File: config.mk
export PLATFORM = ihp-sg13g2
export DESIGN_NAME = cache_l1_refill_ctrl_flat
export DESIGN_NICKNAME = d
export VERILOG_FILES = /design/src/rtl/cache_l1_refill_ctrl_if.sv /design/src/rtl/cache_l1_refill_ctrl.sv /design/src/flat_wrapper.sv
export SDC_FILE = /design/constraint.sdc
export NUM_CORES = 1
export LEC_CHECK = 0
export BUFFER_PORTS_ARGS = -buffer_cell sg13g2_buf_2
export CAP_MARGIN = 20
export CORE_MARGIN = 35
export CORE_UTILIZATION = 45
export DETAILED_ROUTE_END_ITERATION = 8
export PLACE_DENSITY_LB_ADDON = 0.25
export SYNTH_ARGS = -nofsm -noshare
export SYNTH_HDL_FRONTEND = slang
export SYNTH_SLANG_ARGS = --single-unit
File: constraint.sdc
create_clock -name clk_i -period 2.62 [get_ports clk_i]
set_clock_uncertainty 0.2 [all_clocks]
set_input_delay 0.262 -clock clk_i [delete_from_list [all_inputs] [get_ports clk_i]]
set_output_delay 0.262 -clock clk_i [all_outputs]
set_load 0.02 [all_outputs]
File: src/rtl/cache_l1_refill_ctrl_if.sv
// L2-side request/response bus of the L1 refill controller.
// The controller is the master: it issues write-backs and fills, and L2 acknowledges.
interface cache_l1_refill_ctrl_if #(
  parameter int BADDR_W = 15,
  parameter int BLOCK_W = 128
);
  logic               l2_req_o;
  logic               l2_we_o;
  logic [BADDR_W-1:0] l2_addr_o;
  logic [BLOCK_W-1:0] l2_wdata_o;
  logic               l2_ack_i;
  logic [BLOCK_W-1:0] l2_rdata_i;

  modport master (
    output l2_req_o, l2_we_o, l2_addr_o, l2_wdata_o,
    input  l2_ack_i, l2_rdata_i
  );

  modport slave (
    input  l2_req_o, l2_we_o, l2_addr_o, l2_wdata_o,
    output l2_ack_i, l2_rdata_i
  );
endinterface

File: src/rtl/cache_l1_refill_ctrl.sv
// L1 data-cache miss handler: optional dirty-victim write-back to L2, block fill
// from L2, then a single block write into the L1 data array.
//
// state      | meaning
// IDLE       | waiting for a core load/store; latches the request address
// LOOKUP     | L1 hit/victim status for the latched address is sampled
// WB_WAIT    | dirty victim block being written back to L2
// FILL_WAIT  | missing block being read from L2
// FILL_WRITE | one-cycle block write of the fetched data into L1
module cache_l1_refill_ctrl #(
  parameter int block_size  = 128,
  parameter int tag_size    = 9,
  parameter int idx_size    = 6,
  parameter int word_size   = 2,
  parameter int offset_size = 2,
  localparam int ADDR_W     = tag_size + idx_size + word_size + offset_size,
  localparam int BADDR_W    = tag_size + idx_size
) (
  input  logic                  clk_i,
  input  logic                  rst_i,
  input  logic                  req_read_i,
  input  logic                  req_write_i,
  input  logic [ADDR_W-1:0]     req_addr_i,
  output logic                  stall_o,
  input  logic                  hit_i,
  input  logic                  victim_dirty_i,
  input  logic [tag_size-1:0]   victim_tag_i,
  input  logic [block_size-1:0] l1_block_i,
  output logic                  l1_write_o,
  output logic                  l1_write_L2_o,
  output logic [ADDR_W-1:0]     l1_addr_o,
  output logic [block_size-1:0] l1_data_L2_o,
  cache_l1_refill_ctrl_if.master l2,
  output logic [15:0]           miss_cnt_o,
  output logic [15:0]           wb_cnt_o
);

  localparam int LO = word_size + offset_size;

  typedef enum logic [2:0] {
    IDLE       = 3'd0,
    LOOKUP     = 3'd1,
    WB_WAIT    = 3'd2,
    FILL_WAIT  = 3'd3,
    FILL_WRITE = 3'd4
  } state_e;

  state_e                state_q, state_d;
  logic [ADDR_W-1:0]     addr_q, addr_d;
  logic [tag_size-1:0]   victim_tag_q, victim_tag_d;
  logic [block_size-1:0] victim_blk_q, victim_blk_d;
  logic [block_size-1:0] fill_q, fill_d;
  logic [15:0]           miss_cnt_q, miss_cnt_d;
  logic [15:0]           wb_cnt_q, wb_cnt_d;

  function automatic logic [15:0] sat_inc(input logic [15:0] cnt);
    return (cnt == 16'hFFFF) ? cnt : cnt + 16'd1;
  endfunction

  always_ff @(posedge clk_i) begin
    if (rst_i) begin
      state_q      <= IDLE;
      addr_q       <= '0;
      victim_tag_q <= '0;
      victim_blk_q <= '0;
      fill_q       <= '0;
      miss_cnt_q   <= '0;
      wb_cnt_q     <= '0;
    end else begin
      state_q      <= state_d;
      addr_q       <= addr_d;
      victim_tag_q <= victim_tag_d;
      victim_blk_q <= victim_blk_d;
      fill_q       <= fill_d;
      miss_cnt_q   <= miss_cnt_d;
      wb_cnt_q     <= wb_cnt_d;
    end
  end

  always_comb begin
    state_d      = state_q;
    addr_d       = addr_q;
    victim_tag_d = victim_tag_q;
    victim_blk_d = victim_blk_q;
    fill_d       = fill_q;
    miss_cnt_d   = miss_cnt_q;
    wb_cnt_d     = wb_cnt_q;

    unique case (state_q)
      IDLE: begin
        if (req_read_i || req_write_i) begin
          addr_d  = req_addr_i;
          state_d = LOOKUP;
        end
      end
      LOOKUP: begin
        if (hit_i) begin
          state_d = IDLE;
        end else begin
          miss_cnt_d = sat_inc(miss_cnt_q);
          if (victim_dirty_i) begin
            // Victim is captured now: the fill will overwrite the L1 line it came from.
            victim_tag_d = victim_tag_i;
            victim_blk_d = l1_block_i;
            wb_cnt_d     = sat_inc(wb_cnt_q);
            state_d      = WB_WAIT;
          end else begin
            state_d = FILL_WAIT;
          end
        end
      end
      WB_WAIT: begin
        if (l2.l2_ack_i) state_d = FILL_WAIT;
      end
      FILL_WAIT: begin
        if (l2.l2_ack_i) begin
          fill_d  = l2.l2_rdata_i;
          state_d = FILL_WRITE;
        end
      end
      FILL_WRITE: state_d = IDLE;
      default:    state_d = IDLE;
    endcase
  end

  // All outputs decode from registered state only; ack never reaches req combinationally.
  always_comb begin
    stall_o        = (state_q != IDLE);
    l1_write_o     = 1'b0;
    l1_write_L2_o  = 1'b0;
    l1_data_L2_o   = '0;
    l2.l2_req_o    = 1'b0;
    l2.l2_we_o     = 1'b0;
    l2.l2_addr_o   = '0;
    l2.l2_wdata_o  = '0;

    unique case (state_q)
      WB_WAIT: begin
        l2.l2_req_o   = 1'b1;
        l2.l2_we_o    = 1'b1;
        l2.l2_addr_o  = {victim_tag_q, addr_q[LO +: idx_size]};
        l2.l2_wdata_o = victim_blk_q;
      end
      FILL_WAIT: begin
        l2.l2_req_o  = 1'b1;
        l2.l2_addr_o = addr_q[ADDR_W-1:LO];
      end
      FILL_WRITE: begin
        l1_write_o    = 1'b1;
        l1_write_L2_o = 1'b1;
        l1_data_L2_o  = fill_q;
      end
      default: ;
    endcase
  end

  assign l1_addr_o  = addr_q;
  assign miss_cnt_o = miss_cnt_q;
  assign wb_cnt_o   = wb_cnt_q;

endmodule
File: src/flat_wrapper.sv
// flat-port wrapper written by rule: the top's interface ports become plain ports
module cache_l1_refill_ctrl_flat 
#(
  parameter int block_size  = 128,
  parameter int tag_size    = 9,
  parameter int idx_size    = 6,
  parameter int word_size   = 2,
  parameter int offset_size = 2,
  localparam int ADDR_W     = tag_size + idx_size + word_size + offset_size,
  localparam int BADDR_W    = tag_size + idx_size
)
  (clk_i, rst_i, req_read_i, req_write_i, req_addr_i, stall_o, hit_i, victim_dirty_i, victim_tag_i, l1_block_i, l1_write_o, l1_write_L2_o, l1_addr_o, l1_data_L2_o, miss_cnt_o, wb_cnt_o, l2_l2_req_o, l2_l2_we_o, l2_l2_addr_o, l2_l2_wdata_o, l2_l2_ack_i, l2_l2_rdata_i);
  cache_l1_refill_ctrl_if l2_i ();
  input  logic clk_i;
  input  logic rst_i;
  input  logic req_read_i;
  input  logic req_write_i;
  input  logic [ADDR_W-1:0] req_addr_i;
  output logic stall_o;
  input  logic hit_i;
  input  logic victim_dirty_i;
  input  logic [tag_size-1:0] victim_tag_i;
  input  logic [block_size-1:0] l1_block_i;
  output logic l1_write_o;
  output logic l1_write_L2_o;
  output logic [ADDR_W-1:0] l1_addr_o;
  output logic [block_size-1:0] l1_data_L2_o;
  output logic [15:0] miss_cnt_o;
  output logic [15:0] wb_cnt_o;
  output wire logic [$bits(l2_i.l2_req_o)-1:0] l2_l2_req_o;
  output wire logic [$bits(l2_i.l2_we_o)-1:0] l2_l2_we_o;
  output wire logic [$bits(l2_i.l2_addr_o)-1:0] l2_l2_addr_o;
  output wire logic [$bits(l2_i.l2_wdata_o)-1:0] l2_l2_wdata_o;
  input wire logic [$bits(l2_i.l2_ack_i)-1:0] l2_l2_ack_i;
  input wire logic [$bits(l2_i.l2_rdata_i)-1:0] l2_l2_rdata_i;
  assign l2_l2_req_o = l2_i.l2_req_o;
  assign l2_l2_we_o = l2_i.l2_we_o;
  assign l2_l2_addr_o = l2_i.l2_addr_o;
  assign l2_l2_wdata_o = l2_i.l2_wdata_o;
  assign l2_i.l2_ack_i = l2_l2_ack_i;
  assign l2_i.l2_rdata_i = l2_l2_rdata_i;
  cache_l1_refill_ctrl #(.block_size(block_size), .tag_size(tag_size), .idx_size(idx_size), .word_size(word_size), .offset_size(offset_size)) u_core (.clk_i(clk_i), .rst_i(rst_i), .req_read_i(req_read_i), .req_write_i(req_write_i), .req_addr_i(req_addr_i), .stall_o(stall_o), .hit_i(hit_i), .victim_dirty_i(victim_dirty_i), .victim_tag_i(victim_tag_i), .l1_block_i(l1_block_i), .l1_write_o(l1_write_o), .l1_write_L2_o(l1_write_L2_o), .l1_addr_o(l1_addr_o), .l1_data_L2_o(l1_data_L2_o), .l2(l2_i), .miss_cnt_o(miss_cnt_o), .wb_cnt_o(wb_cnt_o));
endmodule
==> PnR_summary.wiki, run 1 <==
{| class="wikitable"
! Metric !! Value
|-
| Share of the cycle needed by the critical path after routing || 86.18%
|-
| Global route overflow || 0
|-
| Place WS || 736.8 ps
|-
| Slowest library cell on the worst path || sg13g2_buf_1
|-
| Critical path peak fanout || 8
|-
| Dominant register cell in the synthesized netlist || sg13g2_dfrbpq_1
|-
| Die Height || about 320 µm
|-
| Detailed Route Iter0 Violations || between 1k and 1.5k
|-
| Transition at the pin with the smallest max-transition slack || 345.0 ps
|-
| Top cell types by occurrence after synthesis || 589 x sg13g2_nand2_1, 319 x sg13g2_dfrbpq_1, 315 x sg13g2_a21oi_1
|-
| Synthesis warning total || 1
|-
| Shortest clock period the worst path allows after layout || 2258 ps
|-
| Clock transition time at the flip-flop clock pins of the worst setup and hold paths || 30 ps
|-
| Combinational family with the most area after synthesis || simple AND/OR/NAND/NOR gates
|-
| Share of the yosys chip area belonging to registers || 55.40%
|-
| Maximum clock rate || about 0.44 GHz
|-
| Antenna violations before repair || 0
|-
| Clock tree from TritonCTS || built
|-
| Core Box Area || 61440 µm²
|-
| Count of inserted antenna diode cells || 0
|-
| Number of remaining DRC errors || 0
|-
| List of cells traversed by the critical path || nand2b_1 -> nor2_1 -> buf_1 -> buf_1 -> buf_1 -> buf_1 -> and2_1 -> buf_2
|-
| Hold WC Path Type || reg2reg
|-
| Post-Route Setup TNS || 0 ps
|-
| H-tree depth reported by CTS || 3
|-
| Vias in the first global route || 17.39k
|-
| # hold bufs at CTS || 285
|-
| Final design area excluding fillers || roughly 43000 µm²
|-
| Horizontal die dimension || ~320 µm
|-
| Largest net degree at the start of global routing || 9
|-
| Share of total power in combinational logic || 7.9%
|-
| Clock power share || 33.4%
|-
| Setup bufs post-CTS || 0
|-
| Synth cell types || 32
|-
| Clock latency at the later pin of the worst-skew pair || 310 ps
|-
| Run status || finished clean
|-
| Global routing usage summed across all routing layers || 12.32%
|-
| FP Rows || 65
|-
| Power per unit of standard cell area || 269.6 nW/µm²
|-
| Number of maximum-capacitance violations || 0
|-
| Share of final-layout standard cells stronger than drive strength 1 || 21.77%
|-
| P_int || 9.687 mW
|-
| Clk sinks || approximately 320
|-
| Post-synth top area cell || sg13g2_dfrbpq_1
|-
| Boundary pin count || 618
|-
| Delay of the slowest critical-path stage || 270 ps
|-
| Part of the power in registers || 58.7%
|-
| IR Drop Worst-Case VDD || 5.560 mV
|-
| Post-DRT Antenna Nets || 0
|-
| Final wirelength || 101400 µm
|-
| Mean instance size in the synthesized netlist || 15.58 µm²
|-
| Vias/cell || approximately 5.5
|-
| WP data arrival || 1800 ps
|-
| Type of the setup path with the least slack || reg2out
|-
| Simple-gate portion of the synthesized area || 28.11%
|-
| Cell occurring most often along the worst timing path || sg13g2_buf_1
|-
| Number of well taps || 0
|-
| Area fraction in compound gates after synthesis || 10.83%
|-
| Leakage power figure || 1502 nW
|-
| Minimum setup slack in the final design || 362.1 ps
|-
| Fin nets || 3429
|-
| Placed instance area || 36340 µm²
|-
| Buffers & Inverters on Critical Path || 5
|-
| Layout overhead on the synthesized area || 52.52%
|-
| Relative slew slack || 86.24%
|-
| Final hold violations || 0
|-
| Number of buffers added by the clock tree synthesis step || 49
|-
| Post-cts gate resize count || 0
|-
| First-pass GRT wire length || 142700 µm
|-
| Top-count cell post-synth || sg13g2_nand2_1
|-
| Post-synthesis cell area || 28210 µm²
|-
| Routed length per instance || approximately 32 µm
|-
| Number of cells produced by synthesis || 1810
|-
| Area share of the leading cell type in the synthesized netlist || 55.40%
|-
| Cells taking the most area after synthesis || sg13g2_dfrbpq_1 55%, sg13g2_nand2_1 15%, sg13g2_a21oi_1 10%, sg13g2_and2_1 8.6%, sg13g2_buf_2 2.0%
|-
| Mux cell area share after synthesis || 0.6432%
|-
| Full die area || 102600 µm²
|-
| Critical path data required time || around 2200 ps
|-
| Cell class contributing the biggest share of worst-path delay || buffers and inverters
|-
| Max clock buf depth || 3
|-
| Number of flip-flops and latches in the synthesized netlist || between 300 and 400
|-
| Pins over their fanout limit || 0
|-
| Initial core utilization || between 40% and 50%
|-
| Quantity of I/O buffers inserted on ports || 617
|-
| GPL Wtd Cong || 0.6355
|-
| Final number of max-transition violations || 0
|-
| DRT Pass-1 Iters || 5
|-
| Unrepaired setup endpoints after global routing || false
|-
| Xor/xnor cell area share of the yosys netlist || 0%
|-
| Sw power || 1.911 mW
|-
| Clock root buffer || sg13g2_buf_8
|-
| Endpoint type of the worst setup path || primary output
|-
| Number of vias after detailed routing || about 17k
|-
| Post-detailed-placement half-perimeter wirelength || 74850 µm
|-
| Share of total power consumed by net switching || 16.47%
|-
| Startpoint types || register
|-
| Final setup violation count || 0
|}
[power by group through the flow]
stage | registers [mW] | logic (mW) | clock network [mW]
final | 6.81 | 0.918 | 3.87
after global placement | 6.86 | 0.577 | 0
after floorplan | 6.86 | 0.315 | 0
after detailed placement | 6.86 | 0.591 | 0
after global routing | 6.82 | 0.987 | 4.04
after CTS | 6.81 | 0.874 | 3.89
[cells by family after synthesis]
logic type / after synthesis
buffers and inverters: 167
and+or+nand+nor: 980
AOI/OAI and AO/OA: 333
muxes: 10
DFF: 319
other: 1
[routing by layer]
metal   routed length (µm)  global-route usage (%)  up-vias  share of wire [%]
Metal1                   -                       -     8445                  -
Metal2               50450                   29.67     8215                 50
Metal3               46140                   20.00      681                 45
Metal4                4613                  0.4829       21                4.5
Metal5                 230                 0.05981        -               0.23
[state kept, by name, summed over array words and instances, names as in the netlist]
name	count
u_core.fill_q	128
u_core.l1_addr_o	19
u_core.miss_cnt_o	16
u_core.state_q	3
u_core.victim_blk_q	128
u_core.victim_tag_q	9
u_core.wb_cnt_o	16
[path summary, 6_finish.rpt]
path / startpoint / end / slack (ps) / cells past startpoint
hold reg to reg: u_core.fill_q[112]$_SDFFE_PP0P_ / u_core.fill_q[112]$_SDFFE_PP0P_ / 90 / 2
hold / removal: u_core.fill_q[112]$_SDFFE_PP0P_ / u_core.fill_q[112]$_SDFFE_PP0P_ / 90 / 2
setup reg to reg: u_core.state_q[1]$_SDFFE_PP0P_ / u_core.fill_q[102]$_SDFFE_PP0P_ / 670 / 8
setup / recovery: u_core.state_q[1]$_SDFFE_PP0P_ / l2_l2_wdata_o[7] / 360 / 8
[tightest hold or removal path, delay by kind of cell (launching register included)]
kind / cells / cell delay, ps
AND/OR/NAND/NOR: 1 / 30
AO/OA/AOI/OAI: 1 / 50
flip-flops: 1 / 170
[through the flow]
stage	power, mW	hold WS, ps	utilization, %	cells
final	11.60	92.71	70.02	3137
after global routing	11.84	67.41	70.02	3137
after CTS	11.57	65.37	70.02	3137
after detailed placement	7.454	88.59	59.14	2802
after global placement	7.438	84.20	59.14	2802
after floorplan	7.170	76.62	-	2128
[placed cells by master (no fill, tap or decap), drive strengths merged]
cell type    instances
and2               268
mux2                10
and4                 7
nor2                24
o21ai               11
or2                  5
nand3               14
a22oi                1
or4                  4
nand2b              13
dlygate4sd3        285
a21oi              315
tiehi              319
nand3b               1
and3                 3
nand2              590
nand4                8
a221oi               5
buf                872
dfrbpq             319
nor3                18
nor4                13
inv                 19
a21o                 1
nor2b               12
[layout make-up]
class / instances / area, µm²
Clock buffer: 49 / 2027
Clock inverter: 1 / 5.443
Fill cell: 2725 / 18420
Inverter: 18 / 97.98
Multi-Input combinational cell: 1323 / 11160
Sequential cell: 319 / 15630
Tie cell: 319 / 2315
Timing Repair Buffer: 1108 / 11790
Note: power is estimated with default switching activity, not from simulation.
==> inputs of run 2 (changes only) <==
--- a/config.mk
+++ b/config.mk
@@ -5,6 +5,7 @@
 export SDC_FILE = /design/constraint.sdc
 export NUM_CORES = 1
 export LEC_CHECK = 0
+export ABC_AREA = 1
 export BUFFER_PORTS_ARGS = -buffer_cell sg13g2_buf_2
 export CAP_MARGIN = 20
 export CORE_MARGIN = 35
==> run 2 against run 1 <==
- wire length is 3.0% lower
- combinational power is 49% higher
- sequential power is 3.8% higher
- critical path type unchanged
- first-iteration DRC count is 14% higher
- count of clock-buffer cells in the layout stayed put
- synthesized cell count is 0.11% higher
- critical path depth is 2 lower
- hold slack worse by 77 ps
- worst setup slack worse by 150 ps
- clock power hardly changed
- via count is 0.17% lower
==> PnR_summary.wiki, run 2 <==
{| class="wikitable"
! Metric !! Value
|-
| Hold WC Path Type || in2reg
|-
| Number of cells produced by synthesis || 1812
|-
| Boundary pin count || between 600 and 700
|-
| Slowest library cell on the worst path || sg13g2_nor3_1
|-
| Share of the yosys chip area belonging to registers || 57.05%
|-
| Number of maximum-capacitance violations || 0
|-
| Top cell types by occurrence after synthesis || 323 x sg13g2_inv_1, 319 x sg13g2_dfrbpq_1, 308 x sg13g2_a21oi_1
|-
| Final wirelength || 98440 µm
|-
| Final hold violations || 0
|-
| Area share of the leading cell type in the synthesized netlist || 57.05%
|-
| WP data arrival || 1940 ps
|-
| Endpoint type of the worst setup path || primary output
|-
| Die Height || 316.7 µm
|-
| Vias/cell || ~5.5
|-
| First-pass GRT wire length || 136400 µm
|-
| Final design area excluding fillers || 42550 µm²
|-
| Unrepaired setup endpoints after global routing || false
|-
| Placed instance area || ~36000 µm²
|-
| Max clock buf depth || 3
|-
| Post-Route Setup TNS || 0 ps
|-
| GPL Wtd Cong || 0.6424
|-
| Grt Metal3 use || 17.86%
|-
| Number of remaining DRC errors || 0
|-
| List of cells traversed by the critical path || nor3_1 -> inv_1 -> buf_1 -> buf_1 -> nor2_1 -> buf_2
|-
| Clock root buffer || sg13g2_buf_8
|-
| Post-DRT Antenna Nets || 0
|-
| Critical path data required time || 2160 ps
|-
| Leakage power figure || 1428 nW
|-
| Initial core utilization || 45.98%
|-
| Largest net degree at the start of global routing || 9
|-
| DRT Pass-1 Iters || 5
|-
| Dominant register cell in the synthesized netlist || sg13g2_dfrbpq_1
|-
| Fin nets || 3455
|-
| Number of flip-flops and latches in the synthesized netlist || 319
|-
| Post-detailed-placement half-perimeter wirelength || 73550 µm
|-
| Synthesis warning total || 1
|-
| Relative slew slack || around 84%
|-
| Metal2 demand-to-capacity share in global routing || 31.55%
|-
| Delay of the slowest critical-path stage || 360 ps
|-
| Core Box Area || a little under 60000 µm²
|-
| Minimum setup slack in the final design || 213.4 ps
|-
| Number of well taps || 0
|-
| FP Rows || 64
|-
| Layout overhead on the synthesized area || 55.34%
|-
| Share of final-layout standard cells stronger than drive strength 1 || 23.02%
|-
| Cells taking the most area after synthesis || sg13g2_dfrbpq_1 57%, sg13g2_a21oi_1 10%, sg13g2_o21ai_1 9.7%, sg13g2_nor2_1 7.6%, sg13g2_inv_1 6.4%
|-
| Maximum clock rate || 0.4155 GHz
|-
| Clock latency at the later pin of the worst-skew pair || 310 ps
|-
| Synth cell types || 27
|-
| Power per unit of standard cell area || slightly below 300 nW/µm²
|-
| Top-count cell post-synth || sg13g2_inv_1
|-
| Critical path peak fanout || 8
|-
| Quantity of I/O buffers inserted on ports || 617
|-
| Horizontal die dimension || 316.7 µm
|-
| IR Drop Worst-Case VDD || 11.74 mV
|-
| Full die area || ~100000 µm²
|-
| Final setup violation count || 0
|-
| Cell occurring most often along the worst timing path || sg13g2_buf_1
|-
| Final number of max-transition violations || 0
|-
| Vias in the first global route || 16.92k
|-
| Type of the setup path with the least slack || reg2out
|-
| Number of buffers added by the clock tree synthesis step || 49
|-
| Global route overflow || 0
|-
| Post-synthesis cell area || 27390 µm²
|-
| Transition at the pin with the smallest max-transition slack || 398.8 ps
|-
| Detailed Route Iter0 Violations || 1351
|-
| Run status || finished clean
|-
| Place WS || ~240 ps
|-
| Clk sinks || 319
|-
| Antenna violations before repair || 1
|-
| Mean instance size in the synthesized netlist || 15.12 µm²
|-
| Routed length per instance || 31.12 µm
|-
| Pins over their fanout limit || 0
|-
| Startpoint types || register
|-
| Metal4 usage in global routing || 1.077%
|-
| Shortest clock period the worst path allows after layout || 2407 ps
|-
| Most used routing layer in global routing || Metal2
|-
| Leading cell types in the layout, fill and taps excluded || 627 x sg13g2_buf_2, 323 x sg13g2_inv_1, 319 x sg13g2_dfrbpq_1, 319 x sg13g2_tiehi, 308 x sg13g2_a21oi_1
|-
| Clock transition time at the flip-flop clock pins of the worst setup and hold paths || 30 ps
|-
| Global routing usage summed across all routing layers || 12.26%
|-
| Count of inserted antenna diode cells || 0
|-
| Number of vias after detailed routing || 17.33k
|-
| Hold Slack || ~16 ps
|-
| Post-synth top area cell || sg13g2_dfrbpq_1
|-
| Share of the cycle needed by the critical path after routing || 91.86%
|-
| Most common library cell in the layout ignoring fill and taps || sg13g2_buf_2
|-
| Clock tree from TritonCTS || built
|-
| H-tree depth reported by CTS || 3
|}
[run 2: changes by cell type after synthesis, moves of 55 or more]
cell / before / now
sg13g2_inv_1: 18 / 323
sg13g2_nand2_1: 589 / 52
sg13g2_o21ai_1: 11 / 294
sg13g2_and2_1: 268 / 1
sg13g2_buf_1: 75 / 130
sg13g2_nor2_1: 23 / 285
sg13g2_buf_2: 63 / 2
[run 2: cell families after synthesis]
kind of cell	synth area share (%)
AO/OA/AOI/OAI	20.36
other	0.02650
AND/OR/NAND/NOR	11.80
flip-flops	57.05
buffers and inverters	10.39
XOR/XNOR	0.3710
[run 2: final timing paths]
path,slack [ps],cells after the start,to,start
worst max-delay path,210,6,l1_data_L2_o[43],u_core.state_q[0]$_SDFFE_PP0P_
worst min-delay path,20,3,u_core.victim_blk_q[6]$_SDFFE_PP0P_,l1_block_i[6]
worst max register to register,230,12,u_core.miss_cnt_o[4]$_SDFFE_PP0P_,u_core.miss_cnt_o[0]$_SDFFE_PP0P_
worst min register to register,90,2,u_core.fill_q[120]$_SDFFE_PP0P_,u_core.fill_q[120]$_SDFFE_PP0P_
[run 2: worst max-delay path, delay by kind of cell (launching register included)]
family / cells / cell delay [ps]
DFF: 1 / 240
buffers and inverters: 4 / 910
and+or+nand+nor: 2 / 480
[run 2: where the power goes]
| group | total (mW) | internal, mW | switching [mW] |
|---|---|---|---|
| logic | 1.37 | 0.589 | 0.783 |
| clock network | 3.89 | 2.47 | 1.42 |
| registers | 7.07 | 7.00 | 0.0769 |
| total | 12.3 | 10.1 | 2.28 |
[run 2: what timing repair did]
item | CTS | global route
endpoints found under the hold margin | 283 | 1
hold buffers | 283 | 1
endpoints found under the setup margin | 0 | 107
resized for setup | 0 | 2
setup buffers | 0 | 0
[run 2: through the flow]
stage | utilization [%] | power (mW) | instances
after CTS | 71.39 | 12.27 | 3162
final | 71.42 | 12.34 | 3163
after global placement | 60.22 | 8.105 | 2829
after floorplan | - | 7.678 | 2130
after detailed placement | 60.22 | 8.141 | 2829
after global routing | 71.42 | 12.65 | 3163
[run 2: area by class of cell]
cell class | instances | area, µm²
sequential | 319 | 15630
multi-input combinational | 1029 | 8914
inverter | 327 | 1800
timing repair buffer | 1119 | 11860
tie | 319 | 2315
clock buffer | 49 | 2027
clock inverter | 1 | 5.443
fill | 2590 | 17020
[run 2: per-layer routing]
metal	share of wire (%)	wire length (µm)
Metal4	6.8	6712
Metal2	52	51330
Metal5	0.15	147
Metal3	41	40240
==> inputs of run 3 (changes only) <==
--- a/config.mk
+++ b/config.mk
@@ -10,7 +10,9 @@
 export CAP_MARGIN = 20
 export CORE_MARGIN = 35
 export CORE_UTILIZATION = 45
+export CTS_BUF_LIST = sg13g2_buf_8
 export DETAILED_ROUTE_END_ITERATION = 8
+export GPL_ROUTABILITY_DRIVEN = 0
 export PLACE_DENSITY_LB_ADDON = 0.25
 export SYNTH_ARGS = -nofsm -noshare
 export SYNTH_HDL_FRONTEND = slang
==> run 3 against run 2 <==
- clock power is 33% lower
- via count decreased by 1.8%
- largest power group unchanged
- hold slack better by 20 ps
- sequential cell count is the same
- critical path depth increased by 6
==> PnR_summary.wiki, run 3 (synthesized netlist as in run 2, its figures left out) <==
{| class="wikitable"
! Metric !! Value
|-
| Final wirelength || 95970 µm
|-
| Share of final-layout standard cells stronger than drive strength 1 || 23.03%
|-
| Clock tree from TritonCTS || built
|-
| Fin nets || around 3.5k
|-
| Maximum clock rate || 0.4162 GHz
|-
| Cell occurring most often along the worst timing path || sg13g2_nand2_2
|-
| Number of vias after detailed routing || 17.02k
|-
| Number of maximum-capacitance violations || 0
|-
| Part of the power in registers || 64.0%
|-
| Clock latency at the later pin of the worst-skew pair || 290 ps
|-
| Vias in the first global route || 16.84k
|-
| Clk sinks || 319
|-
| Die Height || 316.7 µm
|-
| Leading cell types in the layout, fill and taps excluded || 627 x sg13g2_buf_2, 323 x sg13g2_inv_1, 319 x sg13g2_dfrbpq_1, 319 x sg13g2_tiehi, 308 x sg13g2_a21oi_1
|-
| Quantity of I/O buffers inserted on ports || slightly above 600
|-
| Routed length per instance || 30.36 µm
|-
| P_int || ~9.0 mW
|-
| Endpoint of the worst register-to-register path || u_core.miss_cnt_o[4]$_SDFFE_PP0P_
|-
| Most common library cell in the layout ignoring fill and taps || sg13g2_buf_2
|-
| Vias/cell || 5.384
|-
| Hold WC Path Type || in2reg
|-
| Reg-to-reg critical path startpoint || u_core.miss_cnt_o[0]$_SDFFE_PP0P_
|-
| Minimum setup slack in the final design || 217.2 ps
|-
| DRT Pass-1 Iters || 5
|-
| List of cells traversed by the critical path || nand2_2 -> nor3_2 -> nand4_1 -> nor3_2 -> nand3_1 -> nor3_2 -> nand3_1 -> nand2_2 -> buf_1 -> nand2_2 -> nand2_2 -> nor2_2
|-
| Clock power share || 23.6%
|-
| Worst R2R Setup Slack || 220 ps
|-
| Count of inserted antenna diode cells || 0
|-
| Largest net degree at the start of global routing || 9
|-
| Clock root buffer || sg13g2_buf_8
|-
| Place WS || about 240 ps
|-
| Detailed Route Iter0 Violations || 1425
|-
| Unrepaired setup endpoints after global routing || false
|-
| Endpoint type of the worst setup path || register
|-
| Post-Route Setup TNS || 0 ps
|-
| H-tree depth reported by CTS || 3
|-
| Worst path depth || 12
|-
| Sw power || 2.074 mW
|-
| Critical path peak fanout || 8
|-
| FP Rows || 64
|-
| Startpoint types || register
|-
| Number of remaining DRC errors || 0
|-
| Antenna violations before repair || 0
|-
| IR Drop Worst-Case VDD || roughly 4.8 mV
|-
| Global routing usage summed across all routing layers || 11.97%
|-
| Final number of max-transition violations || 0
|-
| Slowest library cell on the worst path || sg13g2_nand4_1
|-
| Final setup violation count || 0
|-
| Type of the setup path with the least slack || reg2reg
|-
| Final hold violations || 0
|-
| Share of the cycle needed by the critical path after routing || just over 90%
|-
| Pins over their fanout limit || 0
|-
| Share of total power consumed by net switching || between 10% and 20%
|-
| Worst setup path endpoint || u_core.miss_cnt_o[4]$_SDFFE_PP0P_
|-
| Buffers & Inverters on Critical Path || 1
|-
| Worst reg2reg path depth || 12
|-
| Launching element of the worst setup path || u_core.miss_cnt_o[0]$_SDFFE_PP0P_
|-
| Transition at the pin with the smallest max-transition slack || 321.4 ps
|-
| First-pass GRT wire length || 133700 µm
|-
| Cell class contributing the biggest share of worst-path delay || simple AND/OR/NAND/NOR gates
|-
| Clock transition time at the flip-flop clock pins of the worst setup and hold paths || 30 ps
|-
| Global route overflow || 0
|-
| Core Box Area || 59570 µm²
|-
| Horizontal die dimension || 316.7 µm
|-
| Shortest clock period the worst path allows after layout || 2403 ps
|-
| FILL cells || 2705
|-
| Post-DRT Antenna Nets || 0
|-
| Relative slew slack || between 80% and 90%
|-
| Number of buffers added by the clock tree synthesis step || 49
|-
| Max clock buf depth || 3
|-
| Share of total power in combinational logic || between 10% and 20%
|-
| Initial core utilization || 45.98%
|-
| WP data arrival || 2370 ps
|-
| Delay of the slowest critical-path stage || 310 ps
|-
| Post-detailed-placement half-perimeter wirelength || 73550 µm
|-
| Number of well taps || 0
|-
| Layout overhead on the synthesized area || 52.04%
|-
| Run status || finished clean
|-
| Leakage power figure || between 1000 and 1500 nW
|-
| Boundary pin count || about 620
|-
| Critical path data required time || 2590 ps
|-
| Power per unit of standard cell area || 264.8 nW/µm²
|-
| Full die area || 100300 µm²
|}
[run 3: cell type report]
class	count	area (µm²)	area share (%)
repair buffers	1117	11830	28.40
multi-input cells	1029	8914	21.41
clock inverters	1	5.443	0.01307
clock buffers	49	1156	2.775
inverters	327	1800	4.322
tie cells	319	2315	5.559
flip-flops and latches	319	15630	37.53
[run 3: timing repair]
item,CTS,global route
hold endpoints to repair,282,0
gates resized for setup,0,2
hold buffers,282,0
setup buffers,0,0
setup endpoints to repair,0,105
[run 3: power groups by stage]
stage	logic [mW]	clock network [mW]	registers, mW
after floorplan	0.545	0	7.13
after global placement	0.995	0	7.11
after detailed placement	1.02	0	7.12
after CTS	1.31	2.63	7.05
after global routing	1.48	2.80	7.07
final	1.36	2.61	7.06
[run 3: how the worst min path moves through the flow]
stage / startpoint / to / slack [ps] / cells after the start
2_1_floorplan: u_core.fill_q[0]$_SDFFE_PP0P_ / u_core.fill_q[0]$_SDFFE_PP0P_ / 70 / 2
3_3_place_gp: u_core.l1_addr_o[3]$_SDFFE_PP0P_ / u_core.l1_addr_o[3]$_SDFFE_PP0P_ / 80 / 2
3_5_place_dp: u_core.victim_blk_q[4]$_SDFFE_PP0P_ / u_core.victim_blk_q[4]$_SDFFE_PP0P_ / 80 / 2
4_1_cts: l2_l2_rdata_i[29] / u_core.fill_q[29]$_SDFFE_PP0P_ / 5 / 3
5_1_grt: l2_l2_rdata_i[88] / u_core.fill_q[88]$_SDFFE_PP0P_ / 40 / 3
6_report: l1_block_i[6] / u_core.victim_blk_q[6]$_SDFFE_PP0P_ / 40 / 3
[run 3: worst reg2reg max path: stages (launching register included)]
cell             delay (ps)
sg13g2_dfrbpq_1         220
sg13g2_nand2_2           90
sg13g2_nor3_2           150
sg13g2_nand4_1          310
sg13g2_nor3_2           170
sg13g2_nand3_1          200
sg13g2_nor3_2           130
sg13g2_nand3_1          270
sg13g2_nand2_2          150
sg13g2_buf_1            230
sg13g2_nand2_2           90
sg13g2_nand2_2           40
sg13g2_nor2_2            30
[run 3: per-stage QoR]
stage	utilization (%)	cell area [µm²]	total power, mW	hold slack [ps]	std cells
2_1_floorplan	-	29700	7.678	69.35	2130
3_3_place_gp	60.22	35870	8.105	75.09	2829
3_5_place_dp	60.22	35870	8.141	81.87	2829
4_1_cts	69.90	41640	10.98	4.549	3161
5_1_grt	69.91	41640	11.34	36.20	3161
6_report	69.91	41640	11.03	36.49	3161
[run 3: routing by layer]
layer | GRT usage, % | vias up | routed length [µm]
Metal5 | 0 | - | 1
Metal4 | 1.018 | 2 | 6082
Metal3 | 17.75 | 751 | 39930
Metal2 | 30.51 | 7893 | 49950
Metal1 | - | 8374 | -
